<file path="src/rtl/ctrl_exec_pipe_if.sv">
// ctrl_exec_pipe_if
// Bundles the issue-side inputs and result-side outputs of ctrl_exec_pipe.
//   master : drives the op inputs (valid/stall/flush/cnt_clr/opcode/operands/
//            pc/prediction/tag) and observes the results.
//   slave  : the execution unit; consumes the op inputs and drives valid_o,
//            tag_o, result_o, nextPC_o, direction_o, flags_o, the redirect
//            group, busy_o and the two statistics counters.
`ifndef SIZE_OPCODE_I
`define SIZE_OPCODE_I 8
`endif
`ifndef EXECUTION_FLAGS
`define EXECUTION_FLAGS 8
`endif

interface ctrl_exec_pipe_if #(
  parameter int DATA_W = 32,
  parameter int PC_W   = 32,
  parameter int IMM_W  = 16,
  parameter int TAG_W  = 6,
  parameter int CNT_W  = 16
);
  logic                         valid_i;
  logic                         stall_i;
  logic                         flush_i;
  logic                         cnt_clr_i;
  logic [`SIZE_OPCODE_I-1:0]    opcode_i;
  logic [DATA_W-1:0]            data1_i;
  logic [DATA_W-1:0]            data2_i;
  logic [IMM_W-1:0]             immd_i;
  logic [PC_W-1:0]              pc_i;
  logic [PC_W-1:0]              predictedTarget_i;
  logic                         predictedDir_i;
  logic [TAG_W-1:0]             tag_i;

  logic                         valid_o;
  logic [TAG_W-1:0]             tag_o;
  logic [PC_W-1:0]              result_o;
  logic [PC_W-1:0]              nextPC_o;
  logic                         direction_o;
  logic [`EXECUTION_FLAGS-1:0]  flags_o;
  logic                         redirect_o;
  logic [PC_W-1:0]              redirectPC_o;
  logic [TAG_W-1:0]             redirectTag_o;
  logic                         busy_o;
  logic [CNT_W-1:0]             branchCnt_o;
  logic [CNT_W-1:0]             mispredCnt_o;

  modport master (
    output valid_i, stall_i, flush_i, cnt_clr_i, opcode_i, data1_i, data2_i,
           immd_i, pc_i, predictedTarget_i, predictedDir_i, tag_i,
    input  valid_o, tag_o, result_o, nextPC_o, direction_o, flags_o,
           redirect_o, redirectPC_o, redirectTag_o, busy_o,
           branchCnt_o, mispredCnt_o
  );

  modport slave (
    input  valid_i, stall_i, flush_i, cnt_clr_i, opcode_i, data1_i, data2_i,
           immd_i, pc_i, predictedTarget_i, predictedDir_i, tag_i,
    output valid_o, tag_o, result_o, nextPC_o, direction_o, flags_o,
           redirect_o, redirectPC_o, redirectTag_o, busy_o,
           branchCnt_o, mispredCnt_o
  );
endinterface

</file>
<file path="src/rtl/ctrl_exec_pipe.sv">
// ctrl_exec_pipe
// Two-stage control-transfer execution unit: resolves direct/indirect jumps
// and conditional branches, reports mispredicts with a one-cycle redirect,
// squashes younger ops until the front end flushes, and keeps saturating
// branch / mispredict counters.
// Ports:
//   clk   : clock
//   reset : asynchronous, active-high reset
//   bus   : ctrl_exec_pipe_if.slave (op inputs, results, redirect, counters)
`ifndef SIZE_OPCODE_I
`define SIZE_OPCODE_I 8
`endif
`ifndef EXECUTION_FLAGS
`define EXECUTION_FLAGS 8
`endif
`ifndef JUMP
`define JUMP 8'h01
`define JAL  8'h02
`define JR   8'h03
`define JALR 8'h04
`define BEQ  8'h05
`define BNE  8'h06
`define BLEZ 8'h07
`define BGTZ 8'h08
`define BLTZ 8'h09
`define BGEZ 8'h0a
`define BC1F 8'h0b
`define BC1T 8'h0c
`endif

module ctrl_exec_pipe #(
  parameter int DATA_W    = 32,
  parameter int PC_W      = 32,
  parameter int IMM_W     = 16,
  parameter int TGT_W     = 26,
  parameter int TAG_W     = 6,
  parameter int CNT_W     = 16,
  parameter bit CHECK_TGT = 1'b1
) (
  input logic             clk,
  input logic             reset,
  ctrl_exec_pipe_if.slave bus
);

  localparam int OPC_W = `SIZE_OPCODE_I;
  localparam int FLG_W = `EXECUTION_FLAGS;

  typedef enum logic {IDLE, HOLD} state_t;

  state_t state, state_next;

  // ---------------------------------------------------------------- stage A
  logic              a_valid;
  logic [OPC_W-1:0]  a_opcode;
  logic [DATA_W-1:0] a_data1;
  logic [DATA_W-1:0] a_data2;
  logic [IMM_W-1:0]  a_immd;
  logic [PC_W-1:0]   a_pc;
  logic [PC_W-1:0]   a_ptarget;
  logic              a_pdir;
  logic [TAG_W-1:0]  a_tag;

  logic take_in;
  assign take_in = bus.valid_i && !bus.stall_i && !bus.flush_i;

  always_ff @(posedge clk or posedge reset) begin
    if (reset) begin
      a_valid   <= 1'b0;
      a_opcode  <= '0;
      a_data1   <= '0;
      a_data2   <= '0;
      a_immd    <= '0;
      a_pc      <= '0;
      a_ptarget <= '0;
      a_pdir    <= 1'b0;
      a_tag     <= '0;
    end else begin
      if (bus.flush_i)
        a_valid <= 1'b0;
      else if (!bus.stall_i)
        a_valid <= bus.valid_i;

      if (take_in) begin
        a_opcode  <= bus.opcode_i;
        a_data1   <= bus.data1_i;
        a_data2   <= bus.data2_i;
        a_immd    <= bus.immd_i;
        a_pc      <= bus.pc_i;
        a_ptarget <= bus.predictedTarget_i;
        a_pdir    <= bus.predictedDir_i;
        a_tag     <= bus.tag_i;
      end
    end
  end

  // ------------------------------------------------------- target formation
  logic signed [IMM_W+1:0] off_bytes;
  logic [PC_W-1:0]         sext;
  logic [PC_W-1:0]         pc_plus8;
  logic [PC_W-1:0]         taken_pc;
  logic [PC_W-1:0]         jmask;
  logic [PC_W-1:0]         jump_pc;
  logic [PC_W-1:0]         d1_pc;

  assign off_bytes = {a_immd, 2'b00};
  assign sext      = PC_W'(off_bytes);
  assign pc_plus8  = a_pc + PC_W'(8);
  assign taken_pc  = pc_plus8 + sext;
  // Direct jumps keep the upper PC bits and splice in the word index.
  assign jmask     = PC_W'({(TGT_W+2){1'b1}});
  assign jump_pc   = (a_pc & ~jmask) | PC_W'({a_ptarget[TGT_W-1:0], 2'b00});
  assign d1_pc     = PC_W'(a_data1);

  // ------------------------------------------------------ branch conditions
  logic d1_neg, d1_zero, d1_eq_d2, cond_taken;

  assign d1_neg   = a_data1[DATA_W-1];
  assign d1_zero  = (a_data1 == '0);
  assign d1_eq_d2 = (a_data1 == a_data2);

  always_comb begin
    cond_taken = 1'b0;
    case (a_opcode)
      `BEQ:    cond_taken = d1_eq_d2;
      `BNE:    cond_taken = !d1_eq_d2;
      `BLEZ:   cond_taken = d1_neg || d1_zero;
      `BGTZ:   cond_taken = !d1_neg && !d1_zero;
      `BLTZ:   cond_taken = d1_neg;
      `BGEZ:   cond_taken = !d1_neg;
      default: cond_taken = 1'b0;
    endcase
  end

  // ---------------------------------------------------------- op resolution
  logic             c_dir, c_mispred, c_cond, c_link, c_ctrl;
  logic [PC_W-1:0]  c_next, c_result;
  logic [TAG_W-1:0] c_tag;
  logic [FLG_W-1:0] c_flags;

  always_comb begin
    c_dir     = 1'b0;
    c_mispred = 1'b0;
    c_cond    = 1'b0;
    c_link    = 1'b0;
    c_ctrl    = 1'b0;
    c_next    = '0;
    c_result  = '0;
    case (a_opcode)
      `JUMP, `JAL: begin
        c_ctrl   = 1'b1;
        c_dir    = 1'b1;
        c_next   = jump_pc;
        c_link   = (a_opcode == `JAL);
        c_result = c_link ? pc_plus8 : '0;
      end
      `JR, `JALR: begin
        c_ctrl    = 1'b1;
        c_dir     = 1'b1;
        c_next    = d1_pc;
        c_mispred = (d1_pc != a_ptarget);
        c_link    = (a_opcode == `JALR);
        c_result  = c_link ? pc_plus8 : '0;
      end
      `BEQ, `BNE, `BLEZ, `BGTZ, `BLTZ, `BGEZ: begin
        c_ctrl    = 1'b1;
        c_cond    = 1'b1;
        c_dir     = cond_taken;
        c_next    = cond_taken ? taken_pc : pc_plus8;
        c_mispred = (cond_taken != a_pdir) ||
                    (CHECK_TGT && cond_taken && (c_next != a_ptarget));
      end
      default: ;  // BC1F/BC1T and unknown ops resolve to an all-zero result
    endcase

    c_tag      = c_ctrl ? a_tag : '0;
    c_flags    = '0;
    c_flags[7] = 1'b1;
    c_flags[5] = c_cond;
    c_flags[4] = c_link;
    c_flags[2] = c_ctrl;
    c_flags[0] = c_mispred;
  end

  // -------------------------------------------------------------- FSM
  logic redirect_q;
  logic squash, b_take;

  always_ff @(posedge clk or posedge reset) begin
    if (reset)
      state <= IDLE;
    else
      state <= state_next;
  end

  // HOLD is entered on the cycle after the redirect pulse so busy_o trails
  // redirect_o; the pending pulse itself already squashes the next load.
  always_comb begin
    state_next = state;
    squash     = (state == HOLD) || redirect_q;
    b_take     = a_valid && !squash && !bus.stall_i && !bus.flush_i;
    if (bus.flush_i)
      state_next = IDLE;
    else if (redirect_q)
      state_next = HOLD;
  end

  // ---------------------------------------------------------------- stage B
  logic             b_valid;
  logic [TAG_W-1:0] b_tag;
  logic [PC_W-1:0]  b_result;
  logic [PC_W-1:0]  b_next;
  logic             b_dir;
  logic [FLG_W-1:0] b_flags;
  logic [PC_W-1:0]  r_pc;
  logic [TAG_W-1:0] r_tag;
  logic [CNT_W-1:0] br_cnt;
  logic [CNT_W-1:0] mp_cnt;

  always_ff @(posedge clk or posedge reset) begin
    if (reset) begin
      b_valid    <= 1'b0;
      b_tag      <= '0;
      b_result   <= '0;
      b_next     <= '0;
      b_dir      <= 1'b0;
      b_flags    <= '0;
      redirect_q <= 1'b0;
      r_pc       <= '0;
      r_tag      <= '0;
      br_cnt     <= '0;
      mp_cnt     <= '0;
    end else begin
      // The redirect is a pulse: it drops after one cycle even under stall.
      redirect_q <= 1'b0;

      if (bus.flush_i) begin
        b_valid <= 1'b0;
      end else if (!bus.stall_i) begin
        b_valid  <= b_take;
        b_tag    <= b_take ? c_tag    : '0;
        b_result <= b_take ? c_result : '0;
        b_next   <= b_take ? c_next   : '0;
        b_dir    <= b_take ? c_dir    : 1'b0;
        b_flags  <= b_take ? c_flags  : '0;
        if (b_take && c_mispred) begin
          redirect_q <= 1'b1;
          r_pc       <= c_next;
          r_tag      <= a_tag;
        end
      end

      if (bus.cnt_clr_i) begin
        br_cnt <= '0;
        mp_cnt <= '0;
      end else if (b_take) begin
        if (c_cond && (br_cnt != '1))
          br_cnt <= br_cnt + CNT_W'(1);
        if (c_mispred && (mp_cnt != '1))
          mp_cnt <= mp_cnt + CNT_W'(1);
      end
    end
  end

  assign bus.valid_o       = b_valid;
  assign bus.tag_o         = b_tag;
  assign bus.result_o      = b_result;
  assign bus.nextPC_o      = b_next;
  assign bus.direction_o   = b_dir;
  assign bus.flags_o       = b_flags;
  assign bus.redirect_o    = redirect_q;
  assign bus.redirectPC_o  = r_pc;
  assign bus.redirectTag_o = r_tag;
  assign bus.busy_o        = (state == HOLD);
  assign bus.branchCnt_o   = br_cnt;
  assign bus.mispredCnt_o  = mp_cnt;

endmodule

</file>
<file path="src/flat_wrapper.sv">
// flat-port wrapper written by rule: the top's interface ports become plain ports
module ctrl_exec_pipe_flat 
#(
  parameter int DATA_W    = 32,
  parameter int PC_W      = 32,
  parameter int IMM_W     = 16,
  parameter int TGT_W     = 26,
  parameter int TAG_W     = 6,
  parameter int CNT_W     = 16,
  parameter bit CHECK_TGT = 1'b1
)
  (clk, reset, bus_valid_i, bus_stall_i, bus_flush_i, bus_cnt_clr_i, bus_opcode_i, bus_data1_i, bus_data2_i, bus_immd_i, bus_pc_i, bus_predictedTarget_i, bus_predictedDir_i, bus_tag_i, bus_valid_o, bus_tag_o, bus_result_o, bus_nextPC_o, bus_direction_o, bus_flags_o, bus_redirect_o, bus_redirectPC_o, bus_redirectTag_o, bus_busy_o, bus_branchCnt_o, bus_mispredCnt_o);
  ctrl_exec_pipe_if #(.DATA_W(DATA_W), .PC_W(PC_W), .IMM_W(IMM_W), .TAG_W(TAG_W), .CNT_W(CNT_W)) bus_i ();
  input logic clk;
  input logic reset;
  input wire logic [$bits(bus_i.valid_i)-1:0] bus_valid_i;
  input wire logic [$bits(bus_i.stall_i)-1:0] bus_stall_i;
  input wire logic [$bits(bus_i.flush_i)-1:0] bus_flush_i;
  input wire logic [$bits(bus_i.cnt_clr_i)-1:0] bus_cnt_clr_i;
  input wire logic [$bits(bus_i.opcode_i)-1:0] bus_opcode_i;
  input wire logic [$bits(bus_i.data1_i)-1:0] bus_data1_i;
  input wire logic [$bits(bus_i.data2_i)-1:0] bus_data2_i;
  input wire logic [$bits(bus_i.immd_i)-1:0] bus_immd_i;
  input wire logic [$bits(bus_i.pc_i)-1:0] bus_pc_i;
  input wire logic [$bits(bus_i.predictedTarget_i)-1:0] bus_predictedTarget_i;
  input wire logic [$bits(bus_i.predictedDir_i)-1:0] bus_predictedDir_i;
  input wire logic [$bits(bus_i.tag_i)-1:0] bus_tag_i;
  output wire logic [$bits(bus_i.valid_o)-1:0] bus_valid_o;
  output wire logic [$bits(bus_i.tag_o)-1:0] bus_tag_o;
  output wire logic [$bits(bus_i.result_o)-1:0] bus_result_o;
  output wire logic [$bits(bus_i.nextPC_o)-1:0] bus_nextPC_o;
  output wire logic [$bits(bus_i.direction_o)-1:0] bus_direction_o;
  output wire logic [$bits(bus_i.flags_o)-1:0] bus_flags_o;
  output wire logic [$bits(bus_i.redirect_o)-1:0] bus_redirect_o;
  output wire logic [$bits(bus_i.redirectPC_o)-1:0] bus_redirectPC_o;
  output wire logic [$bits(bus_i.redirectTag_o)-1:0] bus_redirectTag_o;
  output wire logic [$bits(bus_i.busy_o)-1:0] bus_busy_o;
  output wire logic [$bits(bus_i.branchCnt_o)-1:0] bus_branchCnt_o;
  output wire logic [$bits(bus_i.mispredCnt_o)-1:0] bus_mispredCnt_o;
  assign bus_i.valid_i = bus_valid_i;
  assign bus_i.stall_i = bus_stall_i;
  assign bus_i.flush_i = bus_flush_i;
  assign bus_i.cnt_clr_i = bus_cnt_clr_i;
  assign bus_i.opcode_i = bus_opcode_i;
  assign bus_i.data1_i = bus_data1_i;
  assign bus_i.data2_i = bus_data2_i;
  assign bus_i.immd_i = bus_immd_i;
  assign bus_i.pc_i = bus_pc_i;
  assign bus_i.predictedTarget_i = bus_predictedTarget_i;
  assign bus_i.predictedDir_i = bus_predictedDir_i;
  assign bus_i.tag_i = bus_tag_i;
  assign bus_valid_o = bus_i.valid_o;
  assign bus_tag_o = bus_i.tag_o;
  assign bus_result_o = bus_i.result_o;
  assign bus_nextPC_o = bus_i.nextPC_o;
  assign bus_direction_o = bus_i.direction_o;
  assign bus_flags_o = bus_i.flags_o;
  assign bus_redirect_o = bus_i.redirect_o;
  assign bus_redirectPC_o = bus_i.redirectPC_o;
  assign bus_redirectTag_o = bus_i.redirectTag_o;
  assign bus_busy_o = bus_i.busy_o;
  assign bus_branchCnt_o = bus_i.branchCnt_o;
  assign bus_mispredCnt_o = bus_i.mispredCnt_o;
  ctrl_exec_pipe #(.DATA_W(DATA_W), .PC_W(PC_W), .IMM_W(IMM_W), .TGT_W(TGT_W), .TAG_W(TAG_W), .CNT_W(CNT_W), .CHECK_TGT(CHECK_TGT)) u_core (.clk(clk), .reset(reset), .bus(bus_i));
endmodule
</file>
<file path="config.mk">
export PLATFORM = asap7
export DESIGN_NAME = ctrl_exec_pipe_flat
export DESIGN_NICKNAME = d
export VERILOG_FILES = /design/src/rtl/ctrl_exec_pipe_if.sv /design/src/rtl/ctrl_exec_pipe.sv /design/src/flat_wrapper.sv
export SDC_FILE = /design/constraint.sdc
export NUM_CORES = 1
export LEC_CHECK = 0
export ABC_AREA = 1
export CAP_MARGIN = 10
export CORE_MARGIN = 3
export CORE_UTILIZATION = 40
export CORNER = TC
export DETAILED_ROUTE_END_ITERATION = 10
export DONT_BUFFER_PORTS = 1
export GPL_TIMING_DRIVEN = 0
export SYNTH_ARGS = -nofsm -noshare
export SYNTH_HDL_FRONTEND = slang
export SYNTH_SLANG_ARGS = --single-unit
</file>
<file path="constraint.sdc">
# times in ps, capacitances in fF
create_clock -name clk -period 1500 [get_ports clk]
set_input_delay 75 -clock clk [delete_from_list [all_inputs] [get_ports clk]]
set_output_delay 75 -clock clk [all_outputs]
set_load 1 [all_outputs]
</file>
== Word-level counts from Yosys, hierarchy flattened ==
Cells that the tools add are included.

* Register bits: 312
* Input port bits: 165
* Output and inout bits: 152
* Logic and storage cells: 110

* $add $sub $neg: 4
* Equal/unequal tests: 17
* Multiplexer cells: 32
* Bitwise gates (word level): 3
* Reductions and logical operators: 33

{| class="wikitable"
|+ Operator list
! kind !! number
|-
| 2-to-1 mux 32 bit || 5
|-
| 2-to-1 mux 16 bit || 6
|-
| case mux 32 bit (3 select lines) || 1
|-
| inequality test 32 bit || 2
|-
| case mux 32 bit (2 select lines) || 1
|-
| adder 16 x 1 -> 16 bit, second input constant || 2
|-
| adder 32 bit || 1
|-
| adder 32 x 4 -> 32 bit, second input constant || 1
|-
| equality test 32 bit || 1
|-
| equality test 8 x 3 -> 1 bit, second input constant || 4
|-
| logical NOT 32 bit || 1
|-
| inequality test 16 bit, second input constant || 2
|-
| OR 32 x 28 -> 32 bit || 1
|-
| equality test 8 x 4 -> 1 bit, second input constant || 3
|-
| equality test 8 x 2 -> 1 bit, second input constant || 2
|-
| 2-to-1 mux 1 bit || 12
|-
| 2-to-1 mux 6 bit || 2
|-
| logical AND 1 bit || 10
|-
| OR reduction 10 bit || 1
|-
| equality test 8 x 1 -> 1 bit, second input constant || 1
|-
| 2-to-1 mux 8 bit || 1
|-
| nonzero test 2 bit || 4
|-
| logical NOT 1 bit || 6
|-
| case mux 1 bit (2 select lines) || 3
|-
| other kinds (10) || 16
|}

== Depth between registers and ports, before layout ==
Gate-level depths: netlist (run 1).

* Word-level depth: 13
* Mapped depth: 29
* Gate-level depth less buffers: 27

== Worst setup path after synthesis (run 1) ==
No wires, ideal clock.

* Kind: reg-to-reg
* From: reg u_core.a_pc[4]
* To: reg u_core.mp_cnt[14], in the netlist u_core.bus.mispredCnt_o[14]
* Library setup time: 26.9 ps
* Arrival: 651.6 ps
* Data required time: 1473.1 ps
* Setup slack: 821.4 ps
* Cell stages (with the launch flop): 27
* Path through: DFFASRHQNx1 > NOR2x2 > NAND2x2 > INVx1 > NAND2x1 > NAND2x1 > XOR2x2 > NOR2x1 > AOI21x1 > NOR2x1 > OAI21x1 > NAND2x1 > NAND2x1 > AOI21x1 > INVx1 > AOI21x1 > NOR2x1 > XOR2x2 > NAND2x1 > NOR2x1 > NAND2x1 > OAI21x1 > AOI21x1 > BUFx4f > BUFx4f > NAND2x1 > OAI21x1

* Cells in the longest elaborated chain, start to end: 10

{| class="wikitable"
|+ Ends and longest elaborated chain
! item !! RTL line !! text
|-
| start: declaration || ctrl_exec_pipe.sv:58 || <nowiki>logic [PC_W-1:0] a_pc;</nowiki>
|-
| start signal: assignment || ctrl_exec_pipe.sv:88 || <nowiki>a_pc <= bus.pc_i;</nowiki>
|-
| adder 32 x 4 -> 32 bit (*) || ctrl_exec_pipe.sv:107 || <nowiki>assign pc_plus8 = a_pc + PC_W'(8);</nowiki>
|-
| adder 32 bit || ctrl_exec_pipe.sv:108 || <nowiki>assign taken_pc = pc_plus8 + sext;</nowiki>
|-
| 2-to-1 mux 32 bit (*) || ctrl_exec_pipe.sv:168 || <nowiki>c_next = cond_taken ? taken_pc : pc_plus8;</nowiki>
|-
| inequality test 32 bit (*) || ctrl_exec_pipe.sv:170 || <nowiki>(CHECK_TGT && cond_taken && (c_next != a_ptarget));</nowiki>
|-
| logical AND 1 bit (*) || ctrl_exec_pipe.sv:170 ||
|-
| logical OR 1 bit (*) || ctrl_exec_pipe.sv:169 || <nowiki>c_mispred = (cond_taken != a_pdir) ||</nowiki>
|-
| case mux 1 bit (2 select lines) (*) || ctrl_exec_pipe.sv:148 || <nowiki>case (a_opcode)</nowiki>
|-
| logical AND 1 bit (*) || ctrl_exec_pipe.sv:258 || <nowiki>if (c_mispred && (mp_cnt != '1))</nowiki>
|-
| nonzero test 2 bit (no line) (*) || -- ||
|-
| AND reduction 2 bit (no line) (*) || -- ||
|-
| end signal: assignment || ctrl_exec_pipe.sv:259 || <nowiki>mp_cnt <= mp_cnt + CNT_W'(1);</nowiki>
|-
| end: declaration || ctrl_exec_pipe.sv:217 || <nowiki>logic [CNT_W-1:0] mp_cnt;</nowiki>
|}

Every way passes the cells marked *; elsewhere a longest branch is shown, timed or not.
A chain may end at the register's enable or synchronous reset.

== Worst setup path after layout (run 1) ==
Same ends and word-level chain as after synthesis.

==> results of run 1 <==
[critical path, cell delays in order, from the launching register on]
cell and delay [ps]:
DFFASRHQNx1 83, NOR2x2 36, NAND2x2 42, NOR2x2 37, NAND3x2 45, NOR2x1 34, INVx1 22, NAND2x1 22
XOR2x2 40, NAND2x1 24, NOR2x1 26, AOI21x1 27, INVx1 23, OAI21x1 20, AOI21x1 19, NOR2x1 22
XOR2x2 32, NAND2x1 16, NOR2x1 14, NAND2x1 16, OAI21x1 13, AOI21x1 48, BUFx4f 45, BUFx4f 31
NAND2x1 15, OAI21x1 9
[kinds of logic after synthesis]
| logic type | Yosys count |
|---|---|
| compound gates | 634 |
| flops | 309 |
| xor+xnor | 134 |
| buf+inv | 512 |
| simple gates | 883 |
| other cells | 2 |
| fa+ha+maj | 5 |
[cell usage in the layout (no fill, tap or decap), types with 3 or more instances in the layout]
cell / instances
AND5x1: 5
BUFx8: 3
NOR2x1: 328
AO32x1: 29
TIELOx1: 3
BUFx3: 3
INVx3: 6
TIEHIx1: 309
XNOR2x2: 42
MAJx2: 4
DFFASRHQNx1: 309
BUFx24: 5
BUFx4f: 4
AO221x1: 18
XOR2x2: 92
INVx1: 406
AND3x1: 161
NOR2x2: 3
BUFx2: 319
NAND3x1: 41
AO21x1: 249
OA21x2: 26
BUFx16f: 18
AND4x1: 8
OAI21x1: 126
NAND2x2: 9
AO22x1: 56
NAND2x1: 270
AND2x2: 33
OR3x1: 3
AOI21x1: 125
NOR3x1: 16
[synthesized netlist by cell type, drive strengths merged]
cell type    n  area [um^2]
NOR3        17         2.86
FA           1        0.204
AND2        33         2.89
XOR2        92         14.8
INV        408         17.9
OR2          1       0.0875
TIELO        1       0.0437
XNOR2       42         6.74
AOI221       1        0.204
BUF        104         7.90
AO22        56         7.35
AND5         5        0.583
AO32        29         3.38
AND4         8        0.816
OA21        26         2.65
NAND2      279         24.9
OR3          3        0.262
AOI21      125         14.6
MAJ          4        0.525
OAI21      126         14.7
OR4          2        0.204
NAND3       42         6.87
AOI22        2        0.292
AO221       18         2.62
NOR2       331         29.1
AO21       249         21.8
AOI211       2        0.350
TIEHI        1       0.0437
OR5          1        0.117
AND3       161         14.1
DFFASRHQN  309          117
[metrics by stage]
stage | hold WS [ps] | setup slack, ps | instances | utilization | total power, uW
after floorplan | 54.8 | 569 | 2789 | - | 539
after global placement | 56.4 | 313 | 3047 | 0.432 | 578
after detailed placement | 56.9 | 701 | 3053 | 0.435 | 581
after CTS | 0.228 | 695 | 3305 | 0.465 | 784
after global routing | 4.29 | 657 | 3309 | 0.465 | 811
final | 9.55 | 697 | 3309 | 0.465 | 784
[layout make-up]
| cell class | count | area [um^2] |
|---|---|---|
| timing repair buffer | 228 | 18.7 |
| clock buffer | 24 | 6.53 |
| inverter | 408 | 17.9 |
| tap | 258 | 7.52 |
| tie | 312 | 13.6 |
| multi-input combinational | 1656 | 173 |
| clock inverter | 10 | 1.14 |
| buffer | 104 | 7.90 |
| fill | 4168 | 417 |
| sequential | 309 | 117 |
[how the worst min path moves through the flow]
stage                                                         end  slack [ps]  depth (start not counted)                                    start
final                                  u_core.a_pc[1]$_DFFE_PP0P_          10                          3                              bus_pc_i[1]
after global routing              u_core.a_ptarget[2]$_DFFE_PP0P_           4                          3                 bus_predictedTarget_i[2]
after CTS                  u_core.bus.redirectPC_o[4]$_DFFE_PP0P_         0.2                          3                                    reset
after detailed placement  u_core.bus.mispredCnt_o[14]$_DFFE_PP0P_          57                          1  u_core.bus.mispredCnt_o[14]$_DFFE_PP0P_
after global placement    u_core.bus.mispredCnt_o[14]$_DFFE_PP0P_          56                          1  u_core.bus.mispredCnt_o[14]$_DFFE_PP0P_
after floorplan           u_core.bus.mispredCnt_o[14]$_DFFE_PP0P_          55                          1  u_core.bus.mispredCnt_o[14]$_DFFE_PP0P_
[state kept, by name, indices dropped and copies added, names as in the netlist, 32 cells and up]
signal,cells
u_core.bus.nextPC_o,32
u_core.a_pc,32
u_core.bus.result_o,32
u_core.a_data2,32
u_core.a_ptarget,32
u_core.bus.redirectPC_o,32
u_core.a_data1,32
[power by group through the flow]
stage,Sequential [uW],Clock (uW),Combinational (uW)
global placement,257,0,321
detailed placement,255,0,326
floorplan,251,0,288
finish,251,190,344
global route,253,198,360
CTS,251,191,342
[metal layers]
| layer | vias to the layer above | GRT usage | part of all wire |
|---|---|---|---|
| M7 | - | 0 | 0 |
| M6 | 0 | 0 | 0.00082 |
| M5 | 12 | 0.0328 | 0.057 |
| M4 | 300 | 0.0346 | 0.13 |
| M3 | 1694 | 0.189 | 0.46 |
| M2 | 13825 | 0.220 | 0.36 |
| M1 | 8792 | - | - |
==> impl_metrics.tcl, run 1 <==
set metrics [dict create \
    status "complete, no violations" \
    setup_violations 0 \
    grt.total_usage 0.0973 \
    synth_compound_area_frac 0.215 \
    path_max_fanout 10 \
    coreArea_um2 781 \
    dr_wl_m4_um 1240 \
    postRouteAntennaNets 0 \
    nets 3205 \
    rsz0062_at_grt "false" \
    rr_worst_depth 25 \
    yosysWarnings 1 \
    pin_count 317 \
    num_rows 103 \
    drt_iter0_drc 393 \
    synth_cells 2479 \
    synth.avg_cell_area_um2 0.127 \
    grt_max_degree 55 \
    drive_above_1_share 0.190 \
    dieArea_um2 1160 \
    combPwrFrac 0.438 \
    p_clk_frac 0.242 \
    die_w_um 34.1 \
    die_y_um 34.1 \
    m2_length_um 3530 \
    tightest_slew_ps 134 \
    clkTransAtPathRegs_ps 18 \
    fin_area_um2 363 \
    clockBufferDepth 3 \
    cts-buffers-inserted 20 \
    drt-pass1-iter-count 4 \
    clkLatencyLatePin_ps 100 \
    gp_congestion 0.617 \
    leakagePower_uw 0.243 \
    port_buffers 0 \
    place_area_um2 340 \
    synthXorXnorAreaFrac 0.0680 \
    cp_data_required_time_ps 1571 \
    start_kind "flip-flop" \
    cts_root_buffer "BUFx8" \
    vias_per_cell 7.44 \
    tns_ps 0 \
    criticalPathCategory "flip-flop to flip-flop" \
    r2r-start "u_core.a_pc[4]$_DFFE_PP0P_" \
    drc 0 \
    postCtsSetupBuffers 0 \
    min_period_ps 803 \
    grt_pass1_vias 21793 \
    hold_viol 0 \
    grt_pass1_wl_um 13800 \
    num_antenna_cells 0 \
    max_freq_ghz 1.25 \
    ys_ff_latch 309 \
    arrival_ps 874 \
    gr-total-overflow 0 \
    vias 24623 \
    slew-limit-headroom 0.582 \
    yosysUniqueCellTypes 40 \
    p_sw_uw 330 \
    synthAdderAreaFrac 0.00231 \
    cts_tree "built" \
    wl_per_cell_um 2.96 \
    yosysSeqAreaShare 0.371 \
    final_max_slew_viol_count 0 \
    skew_ps 13.5 \
    drv_cap 0 \
    m3_wirelength_um 4470 \
    syn_area_um2 316 \
    cts_resized 0 \
    h-tree-depth 1 \
    setup.worst_path.start "u_core.a_pc[4]$_DFFE_PP0P_" \
    dp.final_hpwl_um 8190 \
    p_per_area_nw_per_um2 2160 \
    internal_power_uw 454 \
    synth_comb_area_leader "simple AND/OR/NAND/NOR gates" \
    setup.worst_path.end "u_core.bus.mispredCnt_o[14]$_DFFE_PP0P_" \
    pwr-share-seq 0.320 \
    hold_path_class "primary input to flip-flop" \
    finalCritPeriodShare 0.535 \
    drt_wl_total_um 9810 \
    ir_drop_v 0.00109 \
    r2r_setup_slack_ps 697 \
    clock_sinks 309 \
    endpoint_kind "flip-flop" \
    area_growth_pct 15.0 \
    holdBufCountCts 218 \
    r2r_end "u_core.bus.mispredCnt_o[14]$_DFFE_PP0P_" \
    swShare 0.420 \
    start_util 0.405 \
    synth-simple-area-share 0.262 \
]
No activity file was read; power rests on OpenSTA's default activity.
==> run 2, diff against run 1 <==
--- a/config.mk
+++ b/config.mk
@@ -5,7 +5,7 @@
 export SDC_FILE = /design/constraint.sdc
 export NUM_CORES = 1
 export LEC_CHECK = 0
-export ABC_AREA = 1
+export ABC_AREA = 0
 export CAP_MARGIN = 10
 export CORE_MARGIN = 3
 export CORE_UTILIZATION = 40
==> constraint.sdc (replaced) <==
# times in ps, capacitances in fF
create_clock -name clk -period 700 [get_ports clk]
set_input_delay 35 -clock clk [delete_from_list [all_inputs] [get_ports clk]]
set_output_delay 35 -clock clk [all_outputs]
set_load 1 [all_outputs]
==> impl_metrics.tcl, run 2 <==
set metrics [dict create \
    min_period_ps 759 \
    yosysSeqAreaShare 0.365 \
    slowest_delay_ps 57 \
    num_rows 104 \
    postRouteAntennaNets 0 \
    yosysUniqueCellTypes 42 \
    rsz0062_at_grt "true" \
    wl_per_cell_um 3.05 \
    die_y_um 34.3 \
    synth_top_cell_area_share 0.365 \
    die_w_um 34.3 \
    slew-limit-headroom 0.248 \
    coreArea_um2 795 \
    max_freq_ghz 1.32 \
    internal_power_uw 1080 \
    final_core_util 0.510 \
    yosys-top-cells-count "DFFASRHQNx1 (309), INVx1 (260), OA21x2 (230), NAND2x1 (202), BUFx2 (151)" \
    tightest_slew_ps 241 \
    cts_tree "built" \
    cts-buffers-inserted 19 \
    drc 0 \
    ir_drop_v 0.00274 \
    finalCritPeriodShare 1.08 \
    synth.avg_cell_area_um2 0.138 \
    clock_sinks 309 \
    criticalPathCategory "flip-flop to flip-flop" \
    syn_area_um2 321 \
    drt_wl_total_um 11000 \
    r2r-start "u_core.a_immd[0]$_DFFE_PP0P_" \
    crit_chain "BUFx3 > OR2x2 > FAx1 > INVx1 > OA211x2 > AND2x2 > OR4x1 > AO31x2 > AO21x2 > OR5x1 > AND5x1 > OR3x1 > OR5x1 > OR5x1 > OR5x1 > AOI22x1 > BUFx6f > BUFx12f > BUFx6f > OA21x2" \
    grt.total_usage 0.107 \
    path_max_fanout 10 \
    gr-total-overflow 0 \
    swShare 0.380 \
    cp_slowest_cell "DFFASRHQNx1" \
    start_util 0.404 \
    dp.final_hpwl_um 8690 \
    gp_congestion 0.626 \
    violations "setup timing" \
    p_per_area_nw_per_um2 4300 \
    fillCellCount 4156 \
    drive_above_1_share 0.461 \
    grt_pass1_wl_um 15600 \
    layout_common_cells "BUFx2 (766), DFFASRHQNx1 (309), TIEHIx1 (309)" \
    clockBufferDepth 3 \
    status "finished, violations left" \
    grt_pass1_vias 24777 \
    post-place-ws_ps -115 \
    h-tree-depth 1 \
    pin_count 317 \
    r2r_setup_slack_ps -59 \
    async_reset_ff_frac 1.00 \
    ys_ff_latch 309 \
    setup_violations 56 \
    port_buffers 0 \
    cts_root_buffer "BUFx8" \
    vias_per_cell 7.77 \
    p_clk_frac 0.224 \
    drt_iter0_drc 612 \
    drv_cap 0 \
    clkTransAtPathRegs_ps 19 \
    regArea_um2 117 \
    drt-pass1-iter-count 4 \
    clkLatencyLatePin_ps 96 \
    multi_input_area_um2 182 \
    cpMostUsedCell "OR5x1" \
    rr_worst_depth 20 \
    skew_ps 13.7 \
    endpoint_kind "flip-flop" \
    num_antenna_cells 0 \
    final_common_cell "BUFx2" \
    worst_slack_ps -58.9 \
    yosysWarnings 1 \
    synth_ff_type "DFFASRHQNx1" \
    nets 3514 \
    synth.largest_area_cell "DFFASRHQNx1" \
    dieArea_um2 1180 \
    synth_cells 2323 \
    vias 28135 \
    pwr-share-seq 0.298 \
    start_kind "flip-flop" \
    cp_data_required_time_ps 769 \
    combPwrFrac 0.478 \
    setup.worst_path.start "u_core.a_immd[0]$_DFFE_PP0P_" \
    area_growth_pct 26.3 \
    grt_max_degree 97 \
    post-synth-top-count-cell "DFFASRHQNx1" \
    setup.worst_path.end "u_core.bus.redirectPC_o[6]$_DFFE_PP0P_" \
    ys_top_cells_by_area "DFFASRHQNx1 (36%), OA21x2 (7.3%), XNOR2x2 (6.6%)" \
    leakagePower_uw 0.313 \
    r2r_end "u_core.bus.redirectPC_o[6]$_DFFE_PP0P_" \
    hold_viol 0 \
    p_sw_uw 663 \
    final_max_slew_viol_count 0 \
    arrival_ps 828 \
    hold_path_class "primary input to flip-flop" \
]
run 2: changes by cell type after synthesis, moves of 63 or more:
cell	delta
OR3x1	+77
XNOR2x2	+90
OR2x2	+63
INVx1	-147
AND3x1	-107
AOI21x1	-81
AO21x1	-113
NOR2x1	-270
OA21x2	+204
OAI22x1	+63
NAND2x1	-68
run 2: per-layer routing:
| layer | vias to the layer above | track usage | wire, um |
|---|---|---|---|
| M3 | 2189 | 0.214 | 5230 |
| M7 | - | 0 | 0 |
| M2 | 15786 | 0.235 | 3850 |
| M1 | 9864 | - | - |
| M4 | 281 | 0.0390 | 1430 |
| M5 | 15 | 0.0327 | 514 |
| M6 | 0 | 0 | 4 |
run 2: timing repair:
action	4_1_cts	5_1_grt
setup endpoints to repair	56	56
setup buffers	47	6
pin swaps	19	1
gates cloned	2	0
hold buffers	596	40
endpoints found under the hold margin	315	29
run 2: area by class of cell:
type | instances | area share
Multi-Input combinational cell | 1589 | 0.448
Sequential cell | 309 | 0.289
Timing Repair Buffer | 694 | 0.131
Buffer | 163 | 0.0345
Tie cell | 312 | 0.0337
Inverter | 260 | 0.0283
Tap cell | 261 | 0.0188
Clock buffer | 23 | 0.0155
Clock inverter | 8 | 0.00187
run 2: worst max-delay path, delay by kind of cell, from the launching register on:
kind / cells / cell delay (ps)
buffers and inverters: 5 / 124
and+or+nand+nor: 9 / 355
DFF: 1 / 57
adders and majority gates: 1 / 32
AOI/OAI and AO/OA: 5 / 152
run 2: cells by family (layout without fill, tap and decap cells):
logic type / Yosys count / after routing / share of synthesized area
XOR/XNOR: 169 / 169 / 0.0844
adder cells (fa/ha/maj): 7 / 7 / 0.00309
AND/OR/NAND/NOR: 698 / 698 / 0.206
AO/OA/AOI/OAI: 715 / 715 / 0.269
buffers and inverters: 423 / 1148 / 0.0730
flip-flops: 309 / 309 / 0.365
other: 2 / 312 / 0.000273
run 2: how the worst min path moves through the flow:
stage	from	endpoint	cells past startpoint
finish	bus_predictedTarget_i[16]	u_core.a_ptarget[16]$_DFFE_PP0P_	4
global route	bus_predictedTarget_i[16]	u_core.a_ptarget[16]$_DFFE_PP0P_	4
CTS	bus_opcode_i[2]	u_core.a_opcode[2]$_DFFE_PP0P_	3
detailed placement	reset	u_core.bus.mispredCnt_o[6]$_DFFE_PP0P_	1
global placement	bus_pc_i[13]	u_core.a_pc[13]$_DFFE_PP0P_	2
floorplan	bus_pc_i[13]	u_core.a_pc[13]$_DFFE_PP0P_	2
run 2: per-stage QoR:
stage / cell area, um^2 / power [uW] / hold slack, ps / TNS (ps) / instances
floorplan: 336 / 1130 / 40.9 / -137 / 2633
global placement: 343 / 1220 / 41.6 / -6192 / 2894
detailed placement: 345 / 1230 / 31.5 / -6059 / 2897
CTS: 402 / 1730 / -19.8 / -2834 / 3573
global route: 406 / 1790 / 0.165 / -3781 / 3619
finish: 406 / 1740 / 4.03 / -2972 / 3619
run 2: power by group through the flow:
stage / Combinational [uW] / Clock [uW] / Sequential [uW]
2_1_floorplan: 611 / 0 / 520
3_3_place_gp: 683 / 0 / 537
3_5_place_dp: 693 / 0 / 534
4_1_cts: 815 / 393 / 519
5_1_grt: 861 / 407 / 521
6_report: 833 / 390 / 520
==> run 3, diff against run 2 <==
--- a/config.mk
+++ b/config.mk
@@ -7,12 +7,16 @@
 export LEC_CHECK = 0
 export ABC_AREA = 0
 export CAP_MARGIN = 10
+export CELL_PAD_IN_SITES_DETAIL_PLACEMENT = 0
+export CELL_PAD_IN_SITES_GLOBAL_PLACEMENT = 1
 export CORE_MARGIN = 3
 export CORE_UTILIZATION = 40
 export CORNER = TC
 export DETAILED_ROUTE_END_ITERATION = 10
 export DONT_BUFFER_PORTS = 1
 export GPL_TIMING_DRIVEN = 0
+export PLACE_DENSITY_LB_ADDON = 0.1
+export REMOVE_ABC_BUFFERS = 1
 export SYNTH_ARGS = -nofsm -noshare
 export SYNTH_HDL_FRONTEND = slang
 export SYNTH_SLANG_ARGS = --single-unit
==> impl_metrics.tcl, run 3 (same netlist as run 2, synthesis figures left out) <==
set metrics [dict create \
    hold_start "bus_valid_i" \
    pin_count 317 \
    path_max_fanout 7 \
    hold_viol 0 \
    worst_slack_ps -100 \
    num_rows 104 \
    tightest_slew_ps 292 \
    final_core_util 0.526 \
    start_util 0.404 \
    multi_input_area_um2 182 \
    clkLatencyLatePin_ps 99 \
    vias_per_cell 7.59 \
    drt_wl_total_um 10600 \
    nets 3540 \
    hold_path_class "primary input to flip-flop" \
    drv_cap 0 \
    coreArea_um2 795 \
    wl_per_cell_um 2.90 \
    die_w_um 34.3 \
    setup_violations 56 \
    r2r_setup_slack_ps -100 \
    drive_above_1_share 0.467 \
    clockBufferDepth 3 \
    rr_worst_depth 21 \
    clock_sinks 309 \
    area_growth_pct 30.1 \
    grt_max_degree 61 \
    finalCritPeriodShare 1.14 \
    ir_drop_v 0.00191 \
    r2r-start "u_core.a_pc[6]$_DFFE_PP0P_" \
    grt.total_usage 0.102 \
    clkTransAtPathRegs_ps 16 \
    rsz0062_at_grt "true" \
    fillCellCount 4224 \
    grt_pass1_wl_um 15100 \
    skew_ps 12.6 \
    postRouteAntennaNets 0 \
    cts_root_buffer "BUFx8" \
    arrival_ps 872 \
    cts_tree "built" \
    holdWs_ps 6.71 \
    min_to "u_core.a_pc[16]$_DFFE_PP0P_" \
    gr-total-overflow 0 \
    final_common_cell "BUFx2" \
    dieArea_um2 1180 \
    r2r_end "u_core.bus.mispredCnt_o[12]$_DFFE_PP0P_" \
    final_max_slew_viol_count 0 \
    post-place-ws_ps -310 \
    drc 0 \
    slew-limit-headroom 0.0862 \
    tns_ps -4809 \
    min_period_ps 800 \
    drt_iter0_drc 575 \
    setup.worst_path.start "u_core.a_pc[6]$_DFFE_PP0P_" \
    grt_pass1_vias 24364 \
    leakagePower_uw 0.343 \
    whs_path_depth 4 \
    max_freq_ghz 1.25 \
    start_kind "flip-flop" \
    port_buffers 0 \
    cts-buffers-inserted 20 \
    layout_common_cells "BUFx2 (699), DFFASRHQNx1 (309), TIEHIx1 (309)" \
    endpoint_kind "flip-flop" \
    violations "setup timing" \
    criticalPathCategory "flip-flop to flip-flop" \
    gp_congestion 0.608 \
    cp_data_required_time_ps 771 \
    h-tree-depth 1 \
    vias 27687 \
    regArea_um2 117 \
    dp.final_hpwl_um 7770 \
    die_y_um 34.3 \
    p_per_area_nw_per_um2 4290 \
    status "finished, violations left" \
    drt-pass1-iter-count 4 \
    num_antenna_cells 0 \
]
run 3: cell count changes in the layout (fill, tap and decap cells not counted), sizes merged:
| cell | before | now |
|---|---|---|
| CKINVDC | 0 | 2 |
| AO21 | 136 | 137 |
| BUF | 880 | 908 |
| INV | 268 | 266 |
run 3: how the worst max path moves through the flow:
stage	to	cells after the start	slack (ps)
floorplan	u_core.a_data1[0]$_DFFE_PP0P_	4	-1376
global placement	u_core.a_pc[7]$_DFFE_PP0P_	4	-2345
detailed placement	u_core.bus.mispredCnt_o[12]$_DFFE_PP0P_	21	-310
CTS	u_core.bus.mispredCnt_o[12]$_DFFE_PP0P_	22	-96
global route	u_core.bus.mispredCnt_o[12]$_DFFE_PP0P_	21	-115
finish	u_core.bus.mispredCnt_o[12]$_DFFE_PP0P_	21	-100
run 3: power breakdown:
| part | switching [uW] | internal (uW) |
|---|---|---|
| registers | 80.6 | 461 |
| clock network | 206 | 223 |
| logic | 381 | 439 |
| total | 667 | 1120 |
run 3: routing by layer:
layer	GRT usage	routed length [um]	up-vias
M7	0	0	-
M3	0.201	4980	1700
M1	-	-	9919
M2	0.235	4100	15810
M4	0.0328	1050	254
M5	0.0272	448	4
M6	0	0	0
run 3: what timing repair did:
| action | 4_1_cts | 5_1_grt |
|---|---|---|
| endpoints found under the setup margin | 65 | 56 |
| gates resized for setup | 57 | 31 |
| cloned | 7 | 1 |
| hold buffers | 586 | 112 |
| endpoints found under the hold margin | 269 | 67 |
| pin swaps | 57 | 15 |
| setup buffers | 94 | 25 |
run 3: area by class of cell:
type	instances	share of cell area
tie	312	0.0327
tap	261	0.0182
multi-input combinational	1590	0.436
clock buffer	27	0.0173
inverter	260	0.0274
timing repair buffer	881	0.185
sequential	309	0.281
clock inverter	8	0.00297
run 3: critical path, cell delays in order, from the launching register on:
cell and delay [ps]:
DFFASRHQNx1 75, OR5x2 64, BUFx12f 24, BUFx12f 18, OR3x2 44, OR3x2 46, XNOR2x2 39, XNOR2x2 39
OA211x2 39, AO221x1 37, OA31x2 28, OR4x1 34, OR5x1 44, OR5x1 47, OR5x1 46, AOI22x1 22
BUFx10 31, BUFx12f 17, BUFx12f 16, BUFx12f 17, OR3x1 16, AND3x1 24
run 3: per-stage QoR:
step / cell area [um^2] / total power [uW] / std cells
after floorplan: 323 / 1120 / 2470
after global placement: 330 / 1210 / 2731
after detailed placement: 342 / 1210 / 2790
after CTS: 406 / 1770 / 3512
after global routing: 418 / 1850 / 3648
final: 418 / 1790 / 3648
